This design was run with a modified .lib file in place of the original IHP SG13G2 PDK's. Gate delays, capacitances and power were changed (see the excerpt below), so these are not the results of the original IHP SG13G2. The PDK's .lef, .gds and wire RC files are unchanged.

<file path="config.mk">
export PLATFORM = ihp-sg13g2
export DESIGN_NAME = sccb_init_sequencer
export DESIGN_NICKNAME = d
export VERILOG_FILES = /design/src/rtl/sccb_init_sequencer.sv
export SDC_FILE = /design/constraint.sdc
export NUM_CORES = 1
export LEC_CHECK = 0
export BUFFER_PORTS_ARGS = -buffer_cell sg13g2_buf_2
export CAP_MARGIN = 10
export CELL_PAD_IN_SITES_DETAIL_PLACEMENT = 1
export CELL_PAD_IN_SITES_GLOBAL_PLACEMENT = 2
export CORE_AREA = 30 30 183 156
export CTS_BUF_LIST = sg13g2_buf_4
export DETAILED_ROUTE_END_ITERATION = 8
export DIE_AREA = 0 0 213 186
export HOLD_SLACK_MARGIN = 0.05
export LIB_FILES = /design/modified/sg13g2_stdcell_typ_1p20V_25C.lib
export PLACE_DENSITY = 0.86
export SYNTH_ARGS = -nofsm -noshare
export SYNTH_HDL_FRONTEND = slang
export SYNTH_SLANG_ARGS = --single-unit
</file>
<file path="constraint.sdc">
create_clock -name clk -period 2.5 [get_ports clk]
set_input_delay 0.125 -clock clk [delete_from_list [all_inputs] [get_ports clk]]
set_output_delay 0.125 -clock clk [all_outputs]
set_load 0.1 [all_outputs]
</file>
<file path="src/rtl/sccb_init_sequencer.sv">
// rtl/sccb_init_sequencer.sv - register-table walker driving a byte-level SCCB/I2C master
//
// Ports:
//   clk, reset     system clock, asynchronous active-high reset
//   go             start pulse (accepted in IDLE and DONE)
//   busy/done/err  sequence status; err_index holds the table index that timed out
//   rom_addr/rom_data  table read port, data valid one clock after the address
//   m_tx_data, m_start, m_stop, m_i2c_en  requests to the master
//   m_ready, m_tx_done                   status from the master
module sccb_init_sequencer #(
    parameter logic [7:0] DEV_ADDR    = 8'h42,
    parameter int         ROM_AW      = 8,
    parameter int         TIMEOUT_CYC = 200000,
    parameter int         DELAY_CYC   = 1000000,
    parameter int         GAP_CYC     = 1000
) (
    input  logic              clk,
    input  logic              reset,
    input  logic              go,
    output logic              busy,
    output logic              done,
    output logic              err,
    output logic [ROM_AW-1:0] err_index,
    output logic [ROM_AW-1:0] rom_addr,
    input  logic [15:0]       rom_data,
    output logic [7:0]        m_tx_data,
    output logic              m_start,
    output logic              m_stop,
    output logic              m_i2c_en,
    input  logic              m_ready,
    input  logic              m_tx_done
);

    localparam int MAX_TD = (TIMEOUT_CYC > DELAY_CYC) ? TIMEOUT_CYC : DELAY_CYC;
    localparam int MAX_C  = (MAX_TD > GAP_CYC) ? MAX_TD : GAP_CYC;
    localparam int CW     = $clog2(MAX_C + 1);

    localparam logic [CW-1:0]     TO_LAST    = CW'(TIMEOUT_CYC - 1);
    localparam logic [CW-1:0]     DELAY_LAST = CW'(DELAY_CYC - 1);
    localparam logic [CW-1:0]     GAP_LAST   = CW'(GAP_CYC - 1);
    localparam logic [ROM_AW-1:0] LAST_ADDR  = '1;

    localparam logic [15:0] END_MARK   = 16'hFFFF;
    localparam logic [15:0] DELAY_MARK = 16'hFFF0;

    typedef enum logic [3:0] {
        IDLE, FETCH, DECODE, START_REQ, START_WAIT, BYTE_REQ, BYTE_WAIT,
        STOP_REQ, STOP_WAIT, GAP, DELAY, DONE, FAIL
    } state_t;

    state_t state, state_next;

    logic [CW-1:0]     cnt;
    logic [1:0]        byte_cnt, byte_cnt_next;
    logic [15:0]       entry;
    logic              low_seen;
    logic              txd_seen;
    logic [ROM_AW-1:0] rom_addr_next;
    logic [7:0]        tx_byte_next;
    logic              timed_state;
    logic              timeout;
    logic              wait_ok;
    logic              entering;

    // Watchdog applies only to states that depend on the master.
    assign timed_state = (state == START_REQ) || (state == START_WAIT) ||
                         (state == BYTE_REQ)  || (state == BYTE_WAIT)  ||
                         (state == STOP_REQ)  || (state == STOP_WAIT);
    assign timeout  = timed_state && (cnt == TO_LAST);
    // m_ready must be seen low before its return to high counts as completion.
    assign wait_ok  = low_seen && m_ready;
    assign entering = (state_next != state);

    always_comb begin
        state_next    = state;
        byte_cnt_next = byte_cnt;
        rom_addr_next = rom_addr;
        m_start       = 1'b0;
        m_stop        = 1'b0;
        m_i2c_en      = 1'b0;
        case (state)
            IDLE: begin
                if (go) begin
                    state_next    = FETCH;
                    rom_addr_next = '0;
                end
            end
            FETCH: state_next = DECODE;
            DECODE: begin
                if (rom_data == END_MARK) begin
                    state_next = DONE;
                end else if (rom_data == DELAY_MARK) begin
                    state_next = DELAY;
                end else begin
                    state_next    = START_REQ;
                    byte_cnt_next = 2'd0;
                end
            end
            START_REQ: begin
                if (timeout) begin
                    state_next = FAIL;
                end else if (m_ready) begin
                    m_i2c_en   = 1'b1;
                    m_start    = 1'b1;
                    state_next = START_WAIT;
                end
            end
            START_WAIT: begin
                if (timeout)      state_next = FAIL;
                else if (wait_ok) state_next = BYTE_REQ;
            end
            BYTE_REQ: begin
                if (timeout) begin
                    state_next = FAIL;
                end else if (m_ready) begin
                    m_i2c_en   = 1'b1;
                    state_next = BYTE_WAIT;
                end
            end
            BYTE_WAIT: begin
                // Without a tx_done the byte is not considered sent; the
                // watchdog resolves a master that never reports it.
                if (timeout) begin
                    state_next = FAIL;
                end else if (wait_ok && txd_seen) begin
                    if (byte_cnt == 2'd2) begin
                        state_next = STOP_REQ;
                    end else begin
                        byte_cnt_next = byte_cnt + 2'd1;
                        state_next    = BYTE_REQ;
                    end
                end
            end
            STOP_REQ: begin
                if (timeout) begin
                    state_next = FAIL;
                end else if (m_ready) begin
                    m_i2c_en   = 1'b1;
                    m_stop     = 1'b1;
                    state_next = STOP_WAIT;
                end
            end
            STOP_WAIT: begin
                if (timeout)      state_next = FAIL;
                else if (wait_ok) state_next = GAP;
            end
            GAP, DELAY: begin
                if (cnt == ((state == GAP) ? GAP_LAST : DELAY_LAST)) begin
                    // The last table slot ends the sequence instead of wrapping.
                    if (rom_addr == LAST_ADDR) begin
                        state_next = DONE;
                    end else begin
                        rom_addr_next = rom_addr + 1'b1;
                        state_next    = FETCH;
                    end
                end
            end
            DONE: begin
                if (go) begin
                    state_next    = FETCH;
                    rom_addr_next = '0;
                end
            end
            FAIL:    state_next = FAIL;
            default: state_next = IDLE;
        endcase
    end

    always_comb begin
        tx_byte_next = entry[7:0];
        case (byte_cnt_next)
            2'd0:    tx_byte_next = DEV_ADDR;
            2'd1:    tx_byte_next = entry[15:8];
            default: tx_byte_next = entry[7:0];
        endcase
    end

    always_ff @(posedge clk or posedge reset) begin
        if (reset) begin
            state     <= IDLE;
            cnt       <= '0;
            byte_cnt  <= 2'd0;
            entry     <= '0;
            low_seen  <= 1'b0;
            txd_seen  <= 1'b0;
            rom_addr  <= '0;
            m_tx_data <= 8'hFF;
            busy      <= 1'b0;
            done      <= 1'b0;
            err       <= 1'b0;
            err_index <= '0;
        end else begin
            state    <= state_next;
            byte_cnt <= byte_cnt_next;
            rom_addr <= rom_addr_next;

            if (entering) begin
                cnt      <= '0;
                low_seen <= 1'b0;
                txd_seen <= 1'b0;
            end else begin
                if (cnt != '1) cnt <= cnt + 1'b1;
                if (!m_ready)  low_seen <= 1'b1;
                if (m_tx_done) txd_seen <= 1'b1;
            end

            if (state == DECODE) entry <= rom_data;

            // Load the byte on entry so it is stable for the strobe and the wait.
            if (entering && state_next == BYTE_REQ) m_tx_data <= tx_byte_next;

            if (entering && state_next == FETCH && (state == IDLE || state == DONE)) begin
                busy <= 1'b1;
                done <= 1'b0;
            end
            if (entering && state_next == DONE) begin
                busy <= 1'b0;
                done <= 1'b1;
            end
            if (entering && state_next == FAIL) begin
                busy      <= 1'b0;
                err       <= 1'b1;
                err_index <= rom_addr;
            end
        end
    end

endmodule

</file>
<file path="ihp-sg13g2_excerpts/config.mk">
# Some lines of ihp-sg13g2/config.mk
# A value set with ?= is a default, which the design's own settings replace.
export DONT_USE_CELLS += \
sg13g2_lgcp_1 \
sg13g2_sighold \
sg13g2_slgcp_1 \
sg13g2_dfrbp_2
export MIN_ROUTING_LAYER    ?= Metal2
export MAX_ROUTING_LAYER    ?= Metal5
</file>
<file path="ihp-sg13g2_excerpts/tech.lef">
# Some lines of ihp-sg13g2/lef/sg13g2_tech.lef
LAYER Metal2
  TYPE ROUTING ;
  DIRECTION VERTICAL ;
  PITCH 0.48 ;
  WIDTH 0.20 ;
END Metal2
LAYER Metal3
  TYPE ROUTING ;
  DIRECTION HORIZONTAL ;
  PITCH 0.42 ;
  WIDTH 0.20 ;
END Metal3
LAYER Metal4
  TYPE ROUTING ;
  DIRECTION VERTICAL ;
  PITCH 0.48 ;
  WIDTH 0.20 ;
END Metal4
LAYER Metal5
  TYPE ROUTING ;
  DIRECTION HORIZONTAL ;
  PITCH 0.42 ;
  WIDTH 0.20 ;
END Metal5
# Some lines of ihp-sg13g2/lef/sg13g2_stdcell.lef
SITE CoreSite
  CLASS CORE ;
  SIZE 0.48 BY 3.78 ;
END CoreSite
</file>
<file path="ihp-sg13g2_excerpts/setRC.tcl">
# Some lines of ihp-sg13g2/setRC.tcl
# kohm/um and pF/um, for estimates until the routed wires are extracted.
set_layer_rc -layer Metal2 -resistance 2.53519E-03 -capacitance 1.69121E-04
set_layer_rc -layer Metal3 -resistance 1.54329E-03 -capacitance 1.82832E-04
set_layer_rc -layer Metal4 -resistance 6.31424E-04 -capacitance 1.66454E-04
set_layer_rc -layer Metal5 -resistance 6.84051E-04 -capacitance 8.57431E-05
set_wire_rc -signal -resistance 2.07259E-03 -capacitance 1.73072E-04
set_wire_rc -clock -resistance 2.48603E-03 -capacitance 1.44812E-04
</file>
<file path="ihp-sg13g2_excerpts/modified/cells.lib">
/* Modified .lib (not the original IHP SG13G2 values) */
/* An excerpt, not the whole library; the values are the modified ones that the flow read. Cells:
   for some kinds of gate, the type with the most instances after synthesis (run 1). Some cells of
   the worst setup path after layout (run 1) are included. Delay tables are given for some arcs of
   that path, cut to the rows and columns near its slews and loads. Of an arc's conditions, only
   those that set its delay on the path are kept. The other tables are samples, cut to their first
   index points. Other cells, attributes and tables are omitted. */
/* /design/modified/sg13g2_stdcell_typ_1p20V_25C.lib (modified) */
library (sg13g2_stdcell_typ_1p20V_25C) {
  delay_model : table_lookup;
  capacitive_load_unit (1,pf);
  leakage_power_unit : "1pW";
  time_unit : "1ns";
  voltage_unit : "1V";
  nom_voltage : 1.2;
  power_lut_template (POWER_7x7ds1) {
    variable_1 : input_transition_time;
    variable_2 : total_output_net_capacitance;
  }
  lu_table_template (TIMING_DELAY_7x7ds1) {
    variable_1 : input_net_transition;
    variable_2 : total_output_net_capacitance;
  }
  power_lut_template (passive_POWER_7x1ds1) {
    variable_1 : input_transition_time;
  }
  cell (sg13g2_a22oi_1) {
    area : 10.8486;
    cell_leakage_power : 90.2623;
    pin (Y) {
      direction : "output";
      function : "!((A1*A2)+(B1*B2))";
      timing () {
        related_pin : "B2";
        timing_sense : negative_unate;
        timing_type : combinational;
        when : "(A1 * !A2)";
        cell_rise (TIMING_DELAY_7x7ds1) {
          index_1 ("0.0186, 0.0966, 0.174");
          index_2 ("0.001, 0.0234");
          values ( \
            "0.0508319, 0.188544", \
            "0.079787, 0.225319", \
            "0.0981761, 0.260384" \
          );
        }
      }
    }
    pin (A1) {
      direction : "input";
      capacitance : 0.0026691;
    }
    pin (A2) {
      direction : "input";
      capacitance : 0.00266229;
    }
    pin (B1) {
      direction : "input";
      capacitance : 0.00261257;
    }
    pin (B2) {
      direction : "input";
      capacitance : 0.00259324;
    }
  }
  cell (sg13g2_and2_1) {
    area : 9.072;
    cell_leakage_power : 78.4377;
    pin (X) {
      direction : "output";
      function : "(A*B)";
      timing () {
        related_pin : "A";
        timing_sense : positive_unate;
        timing_type : combinational;
        cell_rise (TIMING_DELAY_7x7ds1) {
          index_1 ("0.0186, 0.0966, 0.174");
          index_2 ("0.001, 0.0234");
          values ( \
            "0.053701, 0.109416", \
            "0.0797746, 0.136278", \
            "0.0968849, 0.154058" \
          );
        }
      }
    }
    pin (A) {
      direction : "input";
      capacitance : 0.00264426;
    }
    pin (B) {
      direction : "input";
      capacitance : 0.00263756;
    }
  }
  cell (sg13g2_buf_1) {
    area : 7.2576;
    cell_leakage_power : 52.9522;
    pin (X) {
      direction : "output";
      function : "A";
    }
    pin (A) {
      direction : "input";
      capacitance : 0.00228602;
    }
  }
  cell (sg13g2_buf_2) {
    area : 9.072;
    pin (X) {
      direction : "output";
      function : "A";
      timing () {
        related_pin : "A";
        timing_sense : positive_unate;
        timing_type : combinational;
        cell_rise (TIMING_DELAY_7x7ds1) {
          index_1 ("0.174, 0.3294, 0.6408");
          index_2 ("0.001, 0.0468, 0.078");
          values ( \
            "0.103605, 0.167578, 0.206107", \
            "0.134457, 0.202151, 0.240053", \
            "0.176825, 0.253219, 0.290724" \
          );
        }
      }
    }
    pin (A) {
      direction : "input";
      capacitance : 0.00264545;
    }
  }
  cell (sg13g2_dfrbpq_1) {
    area : 48.9888;
    cell_leakage_power : 270.573;
    pin (Q) {
      direction : "output";
      function : "IQ";
      timing () {
        related_pin : "CLK";
        timing_sense : non_unate;
        timing_type : rising_edge;
        cell_rise (TIMING_DELAY_7x7ds1) {
          index_1 ("0.0186, 0.0966");
          index_2 ("0.001, 0.0234");
          values ( \
            "0.121923, 0.172814", \
            "0.151229, 0.202568" \
          );
        }
      }
    }
    pin (CLK) {
      direction : "input";
      capacitance : 0.00276968;
      internal_power () {
        rise_power (passive_POWER_7x1ds1) {
          index_1 ("0.0186, 0.0966");
          values ( \
            "0.0149132, 0.0143917" \
          );
        }
      }
    }
    pin (D) {
      direction : "input";
      capacitance : 0.00141962;
    }
    pin (RESET_B) {
      direction : "input";
      capacitance : 0.00508666;
    }
    ff (IQ,IQN) {
      clear : "RESET_B'";
      clocked_on : "CLK";
      next_state : "D";
    }
  }
  cell (sg13g2_inv_1) {
    area : 5.4432;
    cell_leakage_power : 42.2121;
    pin (Y) {
      direction : "output";
      function : "!(A)";
      timing () {
        related_pin : "A";
        timing_sense : negative_unate;
        timing_type : combinational;
        cell_rise (TIMING_DELAY_7x7ds1) {
          index_1 ("0.0186, 0.0966");
          index_2 ("0.001, 0.0234, 0.039");
          values ( \
            "0.0292019, 0.120554, 0.181955", \
            "0.0565634, 0.180878, 0.244726" \
          );
        }
      }
    }
    pin (A) {
      direction : "input";
      capacitance : 0.00312552;
    }
  }
  cell (sg13g2_mux2_1) {
    area : 18.144;
    cell_leakage_power : 160.12;
    pin (X) {
      direction : "output";
      function : "(!S*A0)+(S*A1)";
      timing () {
        related_pin : "A0";
        timing_sense : positive_unate;
        timing_type : combinational;
        cell_rise (TIMING_DELAY_7x7ds1) {
          index_1 ("0.0186, 0.0966, 0.174");
          index_2 ("0.001, 0.0234");
          values ( \
            "0.0979808, 0.185564", \
            "0.142025, 0.230021", \
            "0.171996, 0.2611" \
          );
        }
      }
      internal_power () {
        related_pin : "S";
        rise_power (POWER_7x7ds1) {
          index_1 ("0.0186, 0.0966, 0.174");
          index_2 ("0.001, 0.0234, 0.039");
          values ( \
            "0.0104383, 0.010876, 0.0109076", \
            "0.0103332, 0.0107487, 0.0108159", \
            "0.0102974, 0.0106314, 0.0107023" \
          );
        }
      }
    }
    pin (A0) {
      direction : "input";
      capacitance : 0.00283616;
    }
    pin (A1) {
      direction : "input";
      capacitance : 0.0029423;
    }
    pin (S) {
      direction : "input";
      capacitance : 0.00515132;
    }
  }
  cell (sg13g2_nand2_1) {
    area : 7.2576;
    cell_leakage_power : 56.0595;
    pin (Y) {
      direction : "output";
      function : "!(A*B)";
      internal_power () {
        related_pin : "B";
        rise_power (POWER_7x7ds1) {
          index_1 ("0.0186, 0.0966");
          index_2 ("0.001, 0.0234");
          values ( \
            "0.00314577, 0.0033837", \
            "0.00289975, 0.00316417" \
          );
        }
      }
    }
    pin (A) {
      direction : "input";
      capacitance : 0.00227988;
    }
    pin (B) {
      direction : "input";
      capacitance : 0.00235271;
    }
  }
  cell (sg13g2_nand2b_1) {
    area : 9.072;
    pin (Y) {
      direction : "output";
      function : "!(!A_N*B)";
      timing () {
        related_pin : "A_N";
        timing_sense : positive_unate;
        timing_type : combinational;
        cell_fall (TIMING_DELAY_7x7ds1) {
          index_1 ("0.0966, 0.174");
          index_2 ("0.001, 0.0234");
          values ( \
            "0.0749379, 0.151275", \
            "0.0907236, 0.167295" \
          );
        }
      }
    }
    pin (A_N) {
      direction : "input";
      capacitance : 0.00177132;
    }
    pin (B) {
      direction : "input";
      capacitance : 0.00239004;
    }
  }
  cell (sg13g2_nor3_1) {
    area : 9.072;
    cell_leakage_power : 73.2148;
    pin (Y) {
      direction : "output";
      function : "!(A+B+C)";
      timing () {
        related_pin : "A";
        timing_sense : negative_unate;
        timing_type : combinational;
        cell_rise (TIMING_DELAY_7x7ds1) {
          index_1 ("0.0186, 0.0966");
          index_2 ("0.001, 0.0234, 0.039");
          values ( \
            "0.0598779, 0.21497, 0.321471", \
            "0.0798252, 0.236328, 0.343163" \
          );
        }
      }
    }
    pin (A) {
      direction : "input";
      capacitance : 0.00355296;
    }
    pin (B) {
      direction : "input";
      capacitance : 0.00356627;
    }
    pin (C) {
      direction : "input";
      capacitance : 0.00342054;
    }
  }
  cell (sg13g2_o21ai_1) {
    area : 9.072;
    cell_leakage_power : 69.652;
    pin (Y) {
      direction : "output";
      function : "!((A1+A2)*B1)";
      timing () {
        related_pin : "B1";
        timing_sense : negative_unate;
        timing_type : combinational;
        when : "(!A1 * A2)";
        cell_fall (TIMING_DELAY_7x7ds1) {
          index_1 ("0.0966, 0.174, 0.3294");
          index_2 ("0.001, 0.0234, 0.039");
          values ( \
            "0.0431077, 0.13852, 0.193314", \
            "0.0523795, 0.166873, 0.225384", \
            "0.0642419, 0.210593, 0.279111" \
          );
        }
      }
    }
    pin (A1) {
      direction : "input";
      capacitance : 0.00354013;
    }
    pin (A2) {
      direction : "input";
      capacitance : 0.00350763;
    }
    pin (B1) {
      direction : "input";
      capacitance : 0.00337011;
    }
  }
  cell (sg13g2_or4_1) {
    area : 14.5152;
    cell_leakage_power : 96.805;
    pin (X) {
      direction : "output";
      function : "(A+B+C+D)";
      timing () {
        related_pin : "D";
        timing_sense : positive_unate;
        timing_type : combinational;
        cell_fall (TIMING_DELAY_7x7ds1) {
          index_1 ("0.0186, 0.0966, 0.174");
          index_2 ("0.001, 0.0234, 0.039");
          values ( \
            "0.140717, 0.227439, 0.269335", \
            "0.166576, 0.253652, 0.295168", \
            "0.190548, 0.278023, 0.319844" \
          );
        }
      }
    }
    pin (A) {
      direction : "input";
      capacitance : 0.00292427;
    }
    pin (B) {
      direction : "input";
      capacitance : 0.00282178;
    }
    pin (C) {
      direction : "input";
      capacitance : 0.00278476;
    }
    pin (D) {
      direction : "input";
      capacitance : 0.00269199;
    }
  }
  cell (sg13g2_xnor2_1) {
    area : 14.5152;
    cell_leakage_power : 122.703;
    pin (Y) {
      direction : "output";
      function : "!(A^B)";
      timing () {
        related_pin : "A";
        timing_sense : non_unate;
        timing_type : combinational;
        cell_rise (TIMING_DELAY_7x7ds1) {
          index_1 ("0.0186, 0.0966");
          index_2 ("0.001, 0.0234");
          values ( \
            "0.0603797, 0.206921", \
            "0.090951, 0.242627" \
          );
        }
      }
    }
    pin (A) {
      direction : "input";
      capacitance : 0.00455365;
    }
    pin (B) {
      direction : "input";
      capacitance : 0.00412153;
    }
  }
}
</file>
# results with the modified .lib
Cells and area after synthesis (run 1), for the excerpt's cell types
{"cell_type": "dfrbpq_1", "n": 71, "area_um2": 3478.2}
{"cell_type": "nand2_1", "n": 45, "area_um2": 326.6}
{"cell_type": "and2_1", "n": 35, "area_um2": 317.5}
{"cell_type": "mux2_1", "n": 30, "area_um2": 544.3}
{"cell_type": "inv_1", "n": 30, "area_um2": 163.3}
{"cell_type": "buf_1", "n": 26, "area_um2": 188.7}
{"cell_type": "o21ai_1", "n": 21, "area_um2": 190.5}
{"cell_type": "nor3_1", "n": 19, "area_um2": 172.4}
{"cell_type": "a22oi_1", "n": 17, "area_um2": 184.4}
{"cell_type": "xnor2_1", "n": 9, "area_um2": 130.6}
{"cell_type": "or4_1", "n": 8, "area_um2": 116.1}
{"cell_type": "nand2b_1", "n": 8, "area_um2": 72.6}
{"cell_type": "buf_2", "n": 5, "area_um2": 45.4}
{"cell_type": "types not in the excerpt (16)", "n": 131, "area_um2": 1417.0}
{"cell_type": "all cells", "n": 455, "area_um2": 7347.7}

Slew, load and delay along the final worst setup path (run 1)
Extracted parasitics: loads include the wires, and delays are computed at the effective capacitance, not at the whole load.
{"block": "layout_launch", "path_type": "register -> register", "launch_clk_at_ns": 0.2411}
{"cell_type": "dfrbpq_1", "arc": "CLK->Q", "edges": "rise->rise", "input_wire_delay_ns": 0.0000, "input_slew_ns": 0.0346, "output_load_pF": 0.0152, "cell_delay_ns": 0.1601}
{"cell_type": "nand4_1", "arc": "D->Y", "edges": "rise->fall", "input_wire_delay_ns": 0.0002, "input_slew_ns": 0.0546, "output_load_pF": 0.0159, "cell_delay_ns": 0.1692}
{"cell_type": "or4_1", "arc": "D->X", "edges": "fall->fall", "input_wire_delay_ns": 0.0002, "input_slew_ns": 0.1603, "output_load_pF": 0.0318, "cell_delay_ns": 0.2958}
{"cell_type": "or4_1", "arc": "B->X", "edges": "fall->fall", "input_wire_delay_ns": 0.0005, "input_slew_ns": 0.1290, "output_load_pF": 0.0090, "cell_delay_ns": 0.2471}
{"cell_type": "a22oi_1", "arc": "B2->Y", "edges": "fall->rise", "input_wire_delay_ns": 0.0001, "input_slew_ns": 0.0614, "output_load_pF": 0.0074, "cell_delay_ns": 0.1070}
{"cell_type": "o21ai_1", "arc": "B1->Y", "edges": "rise->fall", "input_wire_delay_ns": 0.0001, "input_slew_ns": 0.1064, "output_load_pF": 0.0212, "cell_delay_ns": 0.1326}
{"cell_type": "nand2b_1", "arc": "A_N->Y", "edges": "fall->fall", "input_wire_delay_ns": 0.0001, "input_slew_ns": 0.1210, "output_load_pF": 0.0038, "cell_delay_ns": 0.0894}
{"cell_type": "a221oi_1", "arc": "B2->Y", "edges": "fall->rise", "input_wire_delay_ns": 0.0000, "input_slew_ns": 0.0336, "output_load_pF": 0.0440, "cell_delay_ns": 0.5130}
{"cell_type": "buf_2", "arc": "A->X", "edges": "rise->rise", "input_wire_delay_ns": 0.0017, "input_slew_ns": 0.6183, "output_load_pF": 0.0284, "cell_delay_ns": 0.2190}
{"cell_type": "and2_1", "arc": "A->X", "edges": "rise->rise", "input_wire_delay_ns": 0.0002, "input_slew_ns": 0.0730, "output_load_pF": 0.0041, "cell_delay_ns": 0.0797}
{"block": "layout_path_end", "arrival_time_ns": 2.2572, "t_required_ns": 2.6534, "setup_slack_ns": 0.3962}

# results with the modified .lib
==> results of run 1 <==
[through the flow]
stage               hold slack [ns]  utilization (%)  total power, uW  std cells  setup WS [ns]
global placement              0.208             40.4             4080        500          0.520
CTS                          0.0614             42.5             4880        533          0.398
finish                       0.0804             42.7             4850        535          0.396
floorplan                     0.200                -             3910        455          0.540
detailed placement            0.215             40.4             4120        500          0.429
global route                 0.0500             42.7             5060        535          0.229
[path summary, 6_finish.rpt]
path / end / slack, ns / cells after the start
max: cnt[5] / 0.40 / 9
min: entry[6] / 0.08 / 2
max reg2reg: cnt[5] / 0.40 / 9
min reg2reg: err_index[0] / 0.22 / 2
max in group asynchronous: m_tx_data[5] / 1.63 / 5
min in group asynchronous: low_seen / 0.21 / 2
[power by group]
group	total, uW	internal (uW)	switching [uW]
combinational	1460	635	827
sequential	2640	2540	97.5
clock	753	475	278
[final cells by class]
class / instances / area share [%]
clock inverters: 9 / 0.602
multi-input cells: 316 / 41.2
repair buffers: 92 / 10.4
clock buffers: 17 / 3.03
inverters: 30 / 2.01
flip-flops and latches: 71 / 42.8
[synthesized netlist by cell type]
library cell,instances
sg13g2_a221oi_1,5
sg13g2_nand2_1,45
sg13g2_and3_1,8
sg13g2_nor2b_1,11
sg13g2_nand3b_1,2
sg13g2_o21ai_1,21
sg13g2_or3_1,3
sg13g2_nor2_1,18
sg13g2_nand4_1,18
sg13g2_xor2_1,6
sg13g2_nor3_1,19
sg13g2_and2_1,35
sg13g2_a22oi_1,17
sg13g2_buf_2,5
sg13g2_nand3_1,22
sg13g2_dfrbpq_1,71
sg13g2_a21oi_1,7
sg13g2_buf_1,26
sg13g2_buf_8,2
sg13g2_xnor2_1,9
sg13g2_and4_1,5
sg13g2_nor4_1,9
sg13g2_buf_4,5
sg13g2_a21o_1,6
sg13g2_or4_1,8
sg13g2_nand2b_1,8
sg13g2_inv_1,30
sg13g2_or2_1,4
sg13g2_mux2_1,30
[layer usage]
metal	part of all wire [%]	vias to the layer above	track usage (%)
Metal2	53	1631	13.2
Metal5	0	-	0
Metal3	46	41	9.25
Metal1	-	1779	-
Metal4	0.98	0	0
[cells by family after synthesis]
| group | count (synthesis) |
|---|---|
| AND/OR/NAND/NOR | 215 |
| AO/OA/AOI/OAI | 56 |
| flip-flops | 71 |
| multiplexers | 30 |
| buffers and inverters | 68 |
| XOR/XNOR | 15 |
[critical path, delay by kind of cell (launching register included)]
family                 cells  cell delay (ns)
AO/OA/AOI/OAI              3             0.75
buffers and inverters      1             0.22
AND/OR/NAND/NOR            5             0.89
flip-flops                 1             0.16
[cells in the final DEF (no fill, tap or decap)]
cell type             count
sg13g2_a22oi_1           17
sg13g2_mux2_1            30
sg13g2_xor2_1             6
sg13g2_a221oi_1           5
sg13g2_or2_1              4
sg13g2_nor2_1            18
sg13g2_nand4_1           18
sg13g2_o21ai_1           21
sg13g2_and4_1             5
sg13g2_a21oi_1            7
sg13g2_dlygate4sd3_1      9
sg13g2_nor4_1             9
sg13g2_nor3_1            19
sg13g2_or3_1              3
sg13g2_or4_1              8
sg13g2_nand3b_1           2
sg13g2_and2_1            35
sg13g2_inv_1             39
sg13g2_nand2b_1           8
sg13g2_xnor2_1            9
sg13g2_and3_1             8
sg13g2_buf_1             31
sg13g2_buf_2             52
sg13g2_dfrbpq_1          71
sg13g2_nor2b_1           11
sg13g2_buf_4             17
sg13g2_nand3_1           22
sg13g2_nand2_1           45
sg13g2_a21o_1             6
[timing repair]
| action | 4_1_cts | 5_1_grt |
|---|---|---|
| endpoints found under the hold margin | 7 | 2 |
| hold buffers | 7 | 2 |
| setup endpoints to repair | 0 | 0 |
[registers in the layout, summed over array words and instances (netlist names)]
register   flops
busy           1
byte_cnt       2
cnt           20
done           1
entry         16
err            1
err_index      8
low_seen       1
m_tx_data      8
rom_addr       8
state          4
txd_seen       1
==> out/summary.md, run 1 <==
### Detailed routing
- WL final: 15700 um
- routed wl Metal3: 7200 um
- DRC violation count after routing: 0
- total number of vias: 3451
- Routed Metal4 length: 153 um
- post-route Metal2 wirelength: 8300 um
- per-cell routed wire length: 29.3 um
- count of antenna-violating nets left after detailed routing: 0
- count of routing violations after the opening detailed-route iteration: 193
- detailed-route vias per instance: 6.45
- Initial DRT Pass Iterations: 4

### Synth
- mux cell area share after synthesis: 7.41%
- post-synthesis sequential area ratio: 47.3%
- Seq cells post-synth: 71
- cell type with the highest aggregate area in the netlist: sg13g2_dfrbpq_1
- post-synth design cell area: 7350 um^2
- synthesized instance count: 455
- post-synthesis xor/xnor area fraction: 2.96%
- synthesized area per cell: 16.2 um^2
- Net Count, Synth: 476
- post-synthesis cell type count: 29
- main combinational cell family by area after synthesis: simple AND/OR/NAND/NOR gates
- compound-gate portion of the synthesized area: 7.99%
- ranking of synthesized cells by area: sg13g2_dfrbpq_1 (47%), sg13g2_mux2_1 (7.4%), sg13g2_nand2_1 (4.4%)
- post-synth top area share: 47.3%
- area fraction in and, or, nand and nor cells after synthesis: 27.3%
- number of warning messages in the yosys log: 1

### Timing
- max-slew violation total from the final report: 0
- unrepaired setup endpoints after global routing: false
- clock skew: 0.00834 ns
- Total Neg Setup Slack: 0 ns
- slew at the pin closest to its max-slew limit: 0.618 ns
- post-route fraction of the period consumed by the critical path: 84.2%
- final setup violation count: 0
- worst max-slew margin expressed relative to the limit: 75.3%
- final critical-path required period: 2.10 ns
- count of final hold-check violations: 0
- highest attainable clock frequency: 0.475 GHz
- max-fanout violation count: 1

### Global routing
- global-route wire length before repair: 25000 um
- antenna violations before repair: 0
- global routing usage summed across all routing layers: 5.51%
- number of global-route vias before repair: 3764
- Overflow after GRT: 0
- maximum number of pins on one net before global-route repair: 17

### CTS
- clock latency on the worst-skew pair: 0.25 ns
- CTS tree: built
- worst-case clock buffer depth: 2
- clock sinks: 71
- cts repair resizes: 0
- post-CTS clock slew at the launch and capture registers of the worst setup and hold paths: 0.03 ns
- H-Tree Level Count: 4
- post-CTS setup repair buffer count: 0
- CTS root buf: sg13g2_buf_4
- clock buffers created by TritonCTS: 17

### Critical path
- cell-by-cell listing of the critical path: nand4_1 -> or4_1 -> or4_1 -> a22oi_1 -> o21ai_1 -> nand2b_1 -> a221oi_1 -> buf_2 -> and2_1
- cell with the most instances on the worst path: sg13g2_or4_1
- CP Data Required Time: 2.65 ns
- worst stage delay on the critical path: 0.51 ns
- Worst Path Class, Setup: flop to flop
- launch instance of the worst register-to-register path: cnt[5]
- worst setup path startpoint: cnt[5]
- Crit path arrival time: 2.26 ns
- type of element capturing the critical path: flop
- maximum net fanout on the critical path: 7
- Max stage delay cell, worst path: sg13g2_a221oi_1
- startpoint type of the worst setup path: flop

### Placement
- cell area reported after detailed placement: 7690 um^2
- count of input and output buffers: 50
- HPWL after detailed placement: 12200 um
- weighted congestion at the end of routability-driven global placement: 0.486

### Layout
- Synth-to-Final Area Change: 10.7%
- fin nets: 549
- share of layout cells above drive strength 1: 12.9%
- # diodes: 0
- final instance area: 8130 um^2
- FF/Latch Area: 3480 um^2
- Layout fillers: 1310
- Multi-input gate area: 3350 um^2

### Die
- IO Count: 51
- count of inserted tapcells: 0
- starting utilization of the core area: 38.6%
- vertical die dimension: 186 um
- die footprint: 39600 um^2
- core region area: 19000 um^2
- number of placement rows: 33
- die width: 213 um

### Worst hold path
- Hold WC Path Type: input pin to flop
- Hold Startpoint: rom_data[6]

### Job
- number of max-capacitance violations reported: 0

### Pwr
- power density relative to cell area: 597 nW/um^2
- LEAKAGE: 0.303 uW
- Max VDD drop: 0.00770 V

### Outcome
- violated checks: max-fanout violations
- status: complete, but fails checks

(Power assumes the default switching activity.)
==> inputs of run 2 (changes only) <==
Settings changed: ABC_AREA set to 1, CORE_AREA 30 30 183 156 to 30 30 189 160, DIE_AREA 0 0 213 186 to 0 0 219 190, PLACE_DENSITY 0.86 to 0.87.
Clock period 2.5 ns to 1.94 ns, I/O delays scaled along.
# results with the modified .lib
==> run 2 against run 1 <==
  * The run still ends with max-fanout violations unresolved
  * Sequential share of layout area decreased by 1.9 points
  * Combinational power increased by 38%
  * Flip-flop and latch count unchanged
  * Register-to-register slack got worse by 0.16 ns
  * Cell area increased by 4.6%
  * Cell count increased by 19%
  * Clock power increased by 31%
  * Hold slack improved by 0.064 ns
  * Largest cell class unchanged
  * Highest routed layer is now Metal5
==> out/summary.md, run 2 <==
### Synth
- synthesized area per cell: 14.2 um^2
- Synth top cells by count: sg13g2_nand2_1 (118), sg13g2_nor2_1 (79), sg13g2_dfrbpq_1 (71)
- synthesized instance count: 543
- prevailing post-synth register cell: sg13g2_dfrbpq_1
- dominant cell by count in the synthesized netlist: sg13g2_nand2_1
- Net Count, Synth: 564
- post-synth top area share: 45.0%
- cell type with the highest aggregate area in the netlist: sg13g2_dfrbpq_1
- post-synthesis sequential area ratio: 45.0%
- ranking of synthesized cells by area: sg13g2_dfrbpq_1 (45%), sg13g2_nand2_1 (11%), sg13g2_nor2_1 (7.4%)
- number of warning messages in the yosys log: 1
- post-synth design cell area: 7720 um^2
- Seq cells post-synth: 71
- post-synthesis cell type count: 31

### Timing
- highest attainable clock frequency: 0.588 GHz
- count of final hold-check violations: 0
- Total Neg Setup Slack: 0 ns
- final critical-path required period: 1.70 ns
- slew at the pin closest to its max-slew limit: 0.299 ns
- max-slew violation total from the final report: 0
- clock skew: 0.0116 ns
- max-fanout violation count: 1
- post-route fraction of the period consumed by the critical path: 87.7%
- unrepaired setup endpoints after global routing: false
- final setup violation count: 0
- worst max-slew margin expressed relative to the limit: 88.1%

### Placement
- weighted congestion at the end of routability-driven global placement: 0.503
- number of cells after detailed placement: 595
- HPWL after detailed placement: 12500 um
- count of input and output buffers: 50

### Die
- IO Count: 51
- core region area: 20400 um^2
- die width: 219 um
- die footprint: 41600 um^2
- number of placement rows: 34
- count of inserted tapcells: 0
- starting utilization of the core area: 37.9%
- vertical die dimension: 190 um

### Detailed routing
- highest metal layer with signal wires: Metal5
- per-cell routed wire length: 24.5 um
- DRC violation count after routing: 0
- WL final: 15700 um
- total number of vias: 3569
- Initial DRT Pass Iterations: 4
- count of routing violations after the opening detailed-route iteration: 137
- Routed Metal4 length: 123 um
- routed wl Metal3: 7780 um
- detailed-route vias per instance: 5.59
- post-route Metal2 wirelength: 7720 um
- count of antenna-violating nets left after detailed routing: 0

### Worst hold path
- Hold WC Path Type: input pin to async pin

### Layout
- fin nets: 653
- top flop regs: cnt x20, entry x16
- Final Instance Count excl. Fillers: 639
- most flop-heavy register: cnt
- most common library cell in the layout ignoring fill and taps: sg13g2_nand2_1
- Synth-to-Final Area Change: 10.1%
- Largest register FFs: 20
- # diodes: 0
- Layout fillers: 1498
- share of layout cells above drive strength 1: 18.8%
- commonest cells after routing, fill and taps aside: sg13g2_nand2_1 (118), sg13g2_nor2_1 (79), sg13g2_dfrbpq_1 (71), sg13g2_inv_1 (66), sg13g2_buf_2 (50)

### Pwr
- Max VDD drop: 0.0169 V
- portion of total power attributed to the clock network: 15.3%
- total chip power: 6460 uW
- Sw Pwr: 1700 uW
- net switching share of the total power: 26.4%
- power density relative to cell area: 759 nW/um^2
- power share of the combinational group: 31.3%
- LEAKAGE: 0.324 uW
- power share of the sequential group: 53.4%
- Int Pwr: 4750 uW

### Critical path
- maximum net fanout on the critical path: 8
- type of element capturing the critical path: flop
- Crit path arrival time: 1.86 ns
- startpoint type of the worst setup path: flop
- CP Data Required Time: 2.10 ns
- Worst Path Class, Setup: flop to flop

### CTS
- H-Tree Level Count: 4
- post-CTS clock slew at the launch and capture registers of the worst setup and hold paths: 0.04 ns
- clock buffers created by TritonCTS: 17
- CTS root buf: sg13g2_buf_4
- CTS tree: built
- clock latency on the worst-skew pair: 0.26 ns
- post-CTS setup repair buffer count: 0
- clock sinks: 71
- worst-case clock buffer depth: 2

### Global routing
- Overflow after GRT: 0
- global-route wire length before repair: 25100 um
- number of global-route vias before repair: 3981
- antenna violations before repair: 0
- global routing usage summed across all routing layers: 5.21%
- maximum number of pins on one net before global-route repair: 17

### Outcome
- status: complete, but fails checks
- violated checks: max-fanout violations

### Job
- number of max-capacitance violations reported: 0

[run 2: changes by cell type in the layout (fill, tap and decap cells not counted), sizes merged, moves of 9 or more]
cell         delta
a22oi          -17
and2           -29
dlygate4sd3     +9
inv            +33
mux2           -22
nand2          +96
nand3          +17
nand4          -14
nor2           +68
nor2b          +14
[run 2: kinds of logic after synthesis]
| kind of cell | after synthesis | share of synthesized area (%) |
|---|---|---|
| AOI/OAI and AO/OA | 38 | 4.72 |
| xor gates and xnor gates | 3 | 0.564 |
| buffers and inverters | 86 | 10.5 |
| DFF | 71 | 45.0 |
| muxes | 8 | 1.88 |
| and+or+nand+nor | 337 | 37.3 |
[run 2: through the flow]
stage	worst slack (ns)	util, %	instance area, um^2	hold slack [ns]
after global placement	0.253	38.9	7910	0.208
after global routing	0.0333	41.8	8500	0.151
final	0.239	41.8	8500	0.145
after CTS	0.234	41.8	8500	0.145
after detailed placement	0.233	38.9	7910	0.212
after floorplan	0.00825	-	7720	0.184
[run 2: power groups by stage]
stage | logic [uW] | clock network [uW] | registers (uW)
floorplan | 2250 | 0 | 3520
global placement | 1980 | 0 | 3480
detailed placement | 2000 | 0 | 3480
CTS | 2040 | 1000 | 3450
global route | 2200 | 1060 | 3480
finish | 2020 | 985 | 3450
[run 2: layout make-up]
type,instances,area [um^2],area share (%)
Clock inverter,9,49.0,0.576
Sequential cell,71,3480,40.9
Inverter,63,365,4.29
Timing Repair Buffer,93,929,10.9
Multi-Input combinational cell,386,3440,40.4
Clock buffer,17,247,2.90
[run 2: path summary, 6_finish.rpt]
kind	end	depth (start not counted)	slack (ns)	startpoint
setup / recovery	rom_addr[4]	13	0.24	state[3]
setup reg to reg	rom_addr[4]	13	0.24	state[3]
hold reg to reg	err	1	0.22	err
hold / removal	entry[12]	2	0.14	reset
min in group clk	state[0]	7	0.18	go
max in group asynchronous	cnt[2]	4	1.31	reset
[run 2: routing by layer]
layer,vias to the layer above,GRT usage [%]
Metal5,-,0
Metal4,2,0.0837
Metal3,21,9.37
Metal2,1618,11.6
Metal1,1928,-
[run 2: repair_timing]
| action | 4_1_cts | 5_1_grt |
|---|---|---|
| endpoints found under the setup margin | 0 | 0 |
| hold buffers | 18 | 0 |
| gates resized for setup | 0 | 0 |
| hold endpoints to repair | 18 | 0 |
[run 2: worst max-delay path: stages (launching register included)]
cell	delay, ns
sg13g2_dfrbpq_1	0.26
sg13g2_inv_8	0.09
sg13g2_nor2_2	0.10
sg13g2_nand2_2	0.05
sg13g2_nand3_1	0.05
sg13g2_nand3_1	0.25
sg13g2_nand3_1	0.15
sg13g2_nand3_1	0.14
sg13g2_nor2_1	0.08
sg13g2_nand2_1	0.12
sg13g2_buf_1	0.13
sg13g2_nor2_2	0.09
sg13g2_nand3_1	0.07
sg13g2_nand2_1	0.03
==> inputs of run 3 (changes only) <==
Settings changed: ABC_AREA 1 to unset, CORE_AREA 30 30 189 160 to 30 30 183 156, DIE_AREA 0 0 219 190 to 0 0 213 186, PLACE_DENSITY 0.87 to 0.86.
# results with the modified .lib
==> run 3 against run 2 <==
  * The run still ends with max-fanout violations unresolved
  * Critical endpoint is now m_tx_data[0]
  * Core utilization grew 2.0 points
  * Clock skew grew 0.0018 ns
  * Largest power group unchanged
  * Fmax shrank 5.7%
  * Cell area shrank 2.0%
==> out/summary.md, run 3 (synthesis results as in run 1) <==
### Die
- die width: 213 um
- core region area: 19000 um^2
- count of inserted tapcells: 0
- number of placement rows: 33
- vertical die dimension: 186 um
- IO Count: 51
- starting utilization of the core area: 38.6%
- die footprint: 39600 um^2

### Global routing
- maximum number of pins on one net before global-route repair: 17
- antenna violations before repair: 0
- global routing usage summed across all routing layers: 5.76%
- Overflow after GRT: 0
- global-route wire length before repair: 25700 um
- number of global-route vias before repair: 3778

### CTS
- H-Tree Level Count: 4
- clock latency on the worst-skew pair: 0.26 ns
- CTS tree: built
- clock sinks: 71
- CTS root buf: sg13g2_buf_4
- worst-case clock buffer depth: 2
- post-CTS clock slew at the launch and capture registers of the worst setup and hold paths: 0.04 ns
- clock buffers created by TritonCTS: 17

### Timing
- clock skew: 0.0134 ns
- final critical-path required period: 1.80 ns
- final setup violation count: 0
- max-slew violation total from the final report: 0
- count of final hold-check violations: 0
- Total Neg Setup Slack: 0 ns
- max-fanout violation count: 1
- post-route fraction of the period consumed by the critical path: 92.9%
- worst max-slew margin expressed relative to the limit: 85.5%
- highest attainable clock frequency: 0.555 GHz
- slew at the pin closest to its max-slew limit: 0.364 ns

### Critical path
- maximum net fanout on the critical path: 8
- Crit path arrival time: 1.96 ns
- cell-by-cell listing of the critical path: nand4_1 -> or4_1 -> buf_1 -> nor4_1 -> a21oi_1 -> o21ai_1 -> buf_2 -> and3_1 -> nand3_1 -> buf_1 -> mux2_1
- Max stage delay cell, worst path: sg13g2_or4_1
- type of element capturing the critical path: flop
- worst stage delay on the critical path: 0.21 ns
- cell with the most instances on the worst path: sg13g2_buf_1
- register-to-register path setup slack: 0.14 ns
- Worst Path Class, Setup: flop to flop
- largest delay contributor family on the critical path: simple AND/OR/NAND/NOR gates
- startpoint type of the worst setup path: flop
- CP Data Required Time: 2.09 ns
- number of buffers and inverters on the critical path: 3

### Detailed routing
- Initial DRT Pass Iterations: 4
- count of routing violations after the opening detailed-route iteration: 171
- per-cell routed wire length: 30.0 um
- detailed-route vias per instance: 6.43
- WL final: 16600 um
- count of antenna-violating nets left after detailed routing: 0
- DRC violation count after routing: 0
- total number of vias: 3554

### Layout
- top flop regs: cnt x20, entry x16
- Largest register FFs: 20
- final instance area: 8340 um^2
- share of layout cells above drive strength 1: 12.5%
- commonest cells after routing, fill and taps aside: sg13g2_dfrbpq_1 (71), sg13g2_buf_2 (52), sg13g2_nand2_1 (45), sg13g2_buf_1 (41), sg13g2_inv_1 (39)
- Synth-to-Final Area Change: 13.5%
- most flop-heavy register: cnt
- fin nets: 567
- most common library cell in the layout ignoring fill and taps: sg13g2_dfrbpq_1
- # diodes: 0

### Placement
- weighted congestion at the end of routability-driven global placement: 0.476
- HPWL after detailed placement: 12700 um
- cell area reported after detailed placement: 7750 um^2
- count of input and output buffers: 50

### Outcome
- violated checks: max-fanout violations
- status: complete, but fails checks

### Pwr
- total chip power: 6360 uW
- power density relative to cell area: 763 nW/um^2
- LEAKAGE: 0.295 uW
- Max VDD drop: 0.00791 V

### Job
- number of max-capacitance violations reported: 0

### Worst hold path
- Hold WC Path Type: input pin to flop

[run 3: cell types whose count changed in the layout (fill, tap and decap cells not counted), sizes merged, moves of 17 or more]
cell	change
nand3	-17
nor2	-68
and2	+29
nand2	-96
mux2	+22
a22oi	+17
buf	+18
inv	-33
[run 3: routing by layer]
layer / up-vias / global-route usage [%] / wire (um)
Metal3: 63 / 8.87 / 7130
Metal4: 0 / 0 / 376
Metal1: 1820 / - / -
Metal2: 1671 / 14.8 / 9100
Metal5: - / 0 / 0
[run 3: path summary, 6_finish.rpt]
path | endpoint | depth (start not counted) | startpoint
max in group asynchronous | rom_addr[5] | 4 | reset
worst min-delay path | low_seen | 4 | m_ready
worst max register to register | m_tx_data[0] | 11 | cnt[1]
worst min register to register | err_index[0] | 2 | err_index[0]
worst max-delay path | m_tx_data[0] | 11 | cnt[1]
min in group asynchronous | entry[10] | 2 | reset
[run 3: repair_timing]
action	4_1_cts	5_1_grt
hold buffers	16	1
resized for setup	0	1
setup buffers	0	2
hold endpoints to repair	16	1
endpoints found under the setup margin	0	19
[run 3: through the flow]
| stage | instances | setup WS, ns | hold slack, ns | utilization, % |
|---|---|---|---|---|
| 2_1_floorplan | 455 | 0.00825 | 0.172 | - |
| 3_3_place_gp | 508 | 0.172 | 0.208 | 40.7 |
| 3_5_place_dp | 508 | 0.0935 | 0.214 | 40.7 |
| 4_1_cts | 550 | 0.0756 | 0.0549 | 43.6 |
| 5_1_grt | 553 | -0.00936 | 0.147 | 43.8 |
| 6_report | 553 | 0.137 | 0.155 | 43.8 |
[run 3: layout make-up]
class                   instances  area, um^2
clock buffers                  17         247
clock inverters                 9        49.0
fillers                      1341       10700
inverters                      30         163
multi-input cells             316        3350
flip-flops and latches         71        3480
repair buffers                110        1050
[run 3: power breakdown]
part / switching, uW / internal (uW) / total, uW
logic: 1080 / 883 / 1960
registers: 149 / 3270 / 3420
clock network: 367 / 612 / 980
total: 1590 / 4770 / 6360
[run 3: tightest hold or removal path, delay by kind of cell]
family                 cells  cell delay (ns)
buffers and inverters      2             0.17
AND/OR/NAND/NOR            2             0.12
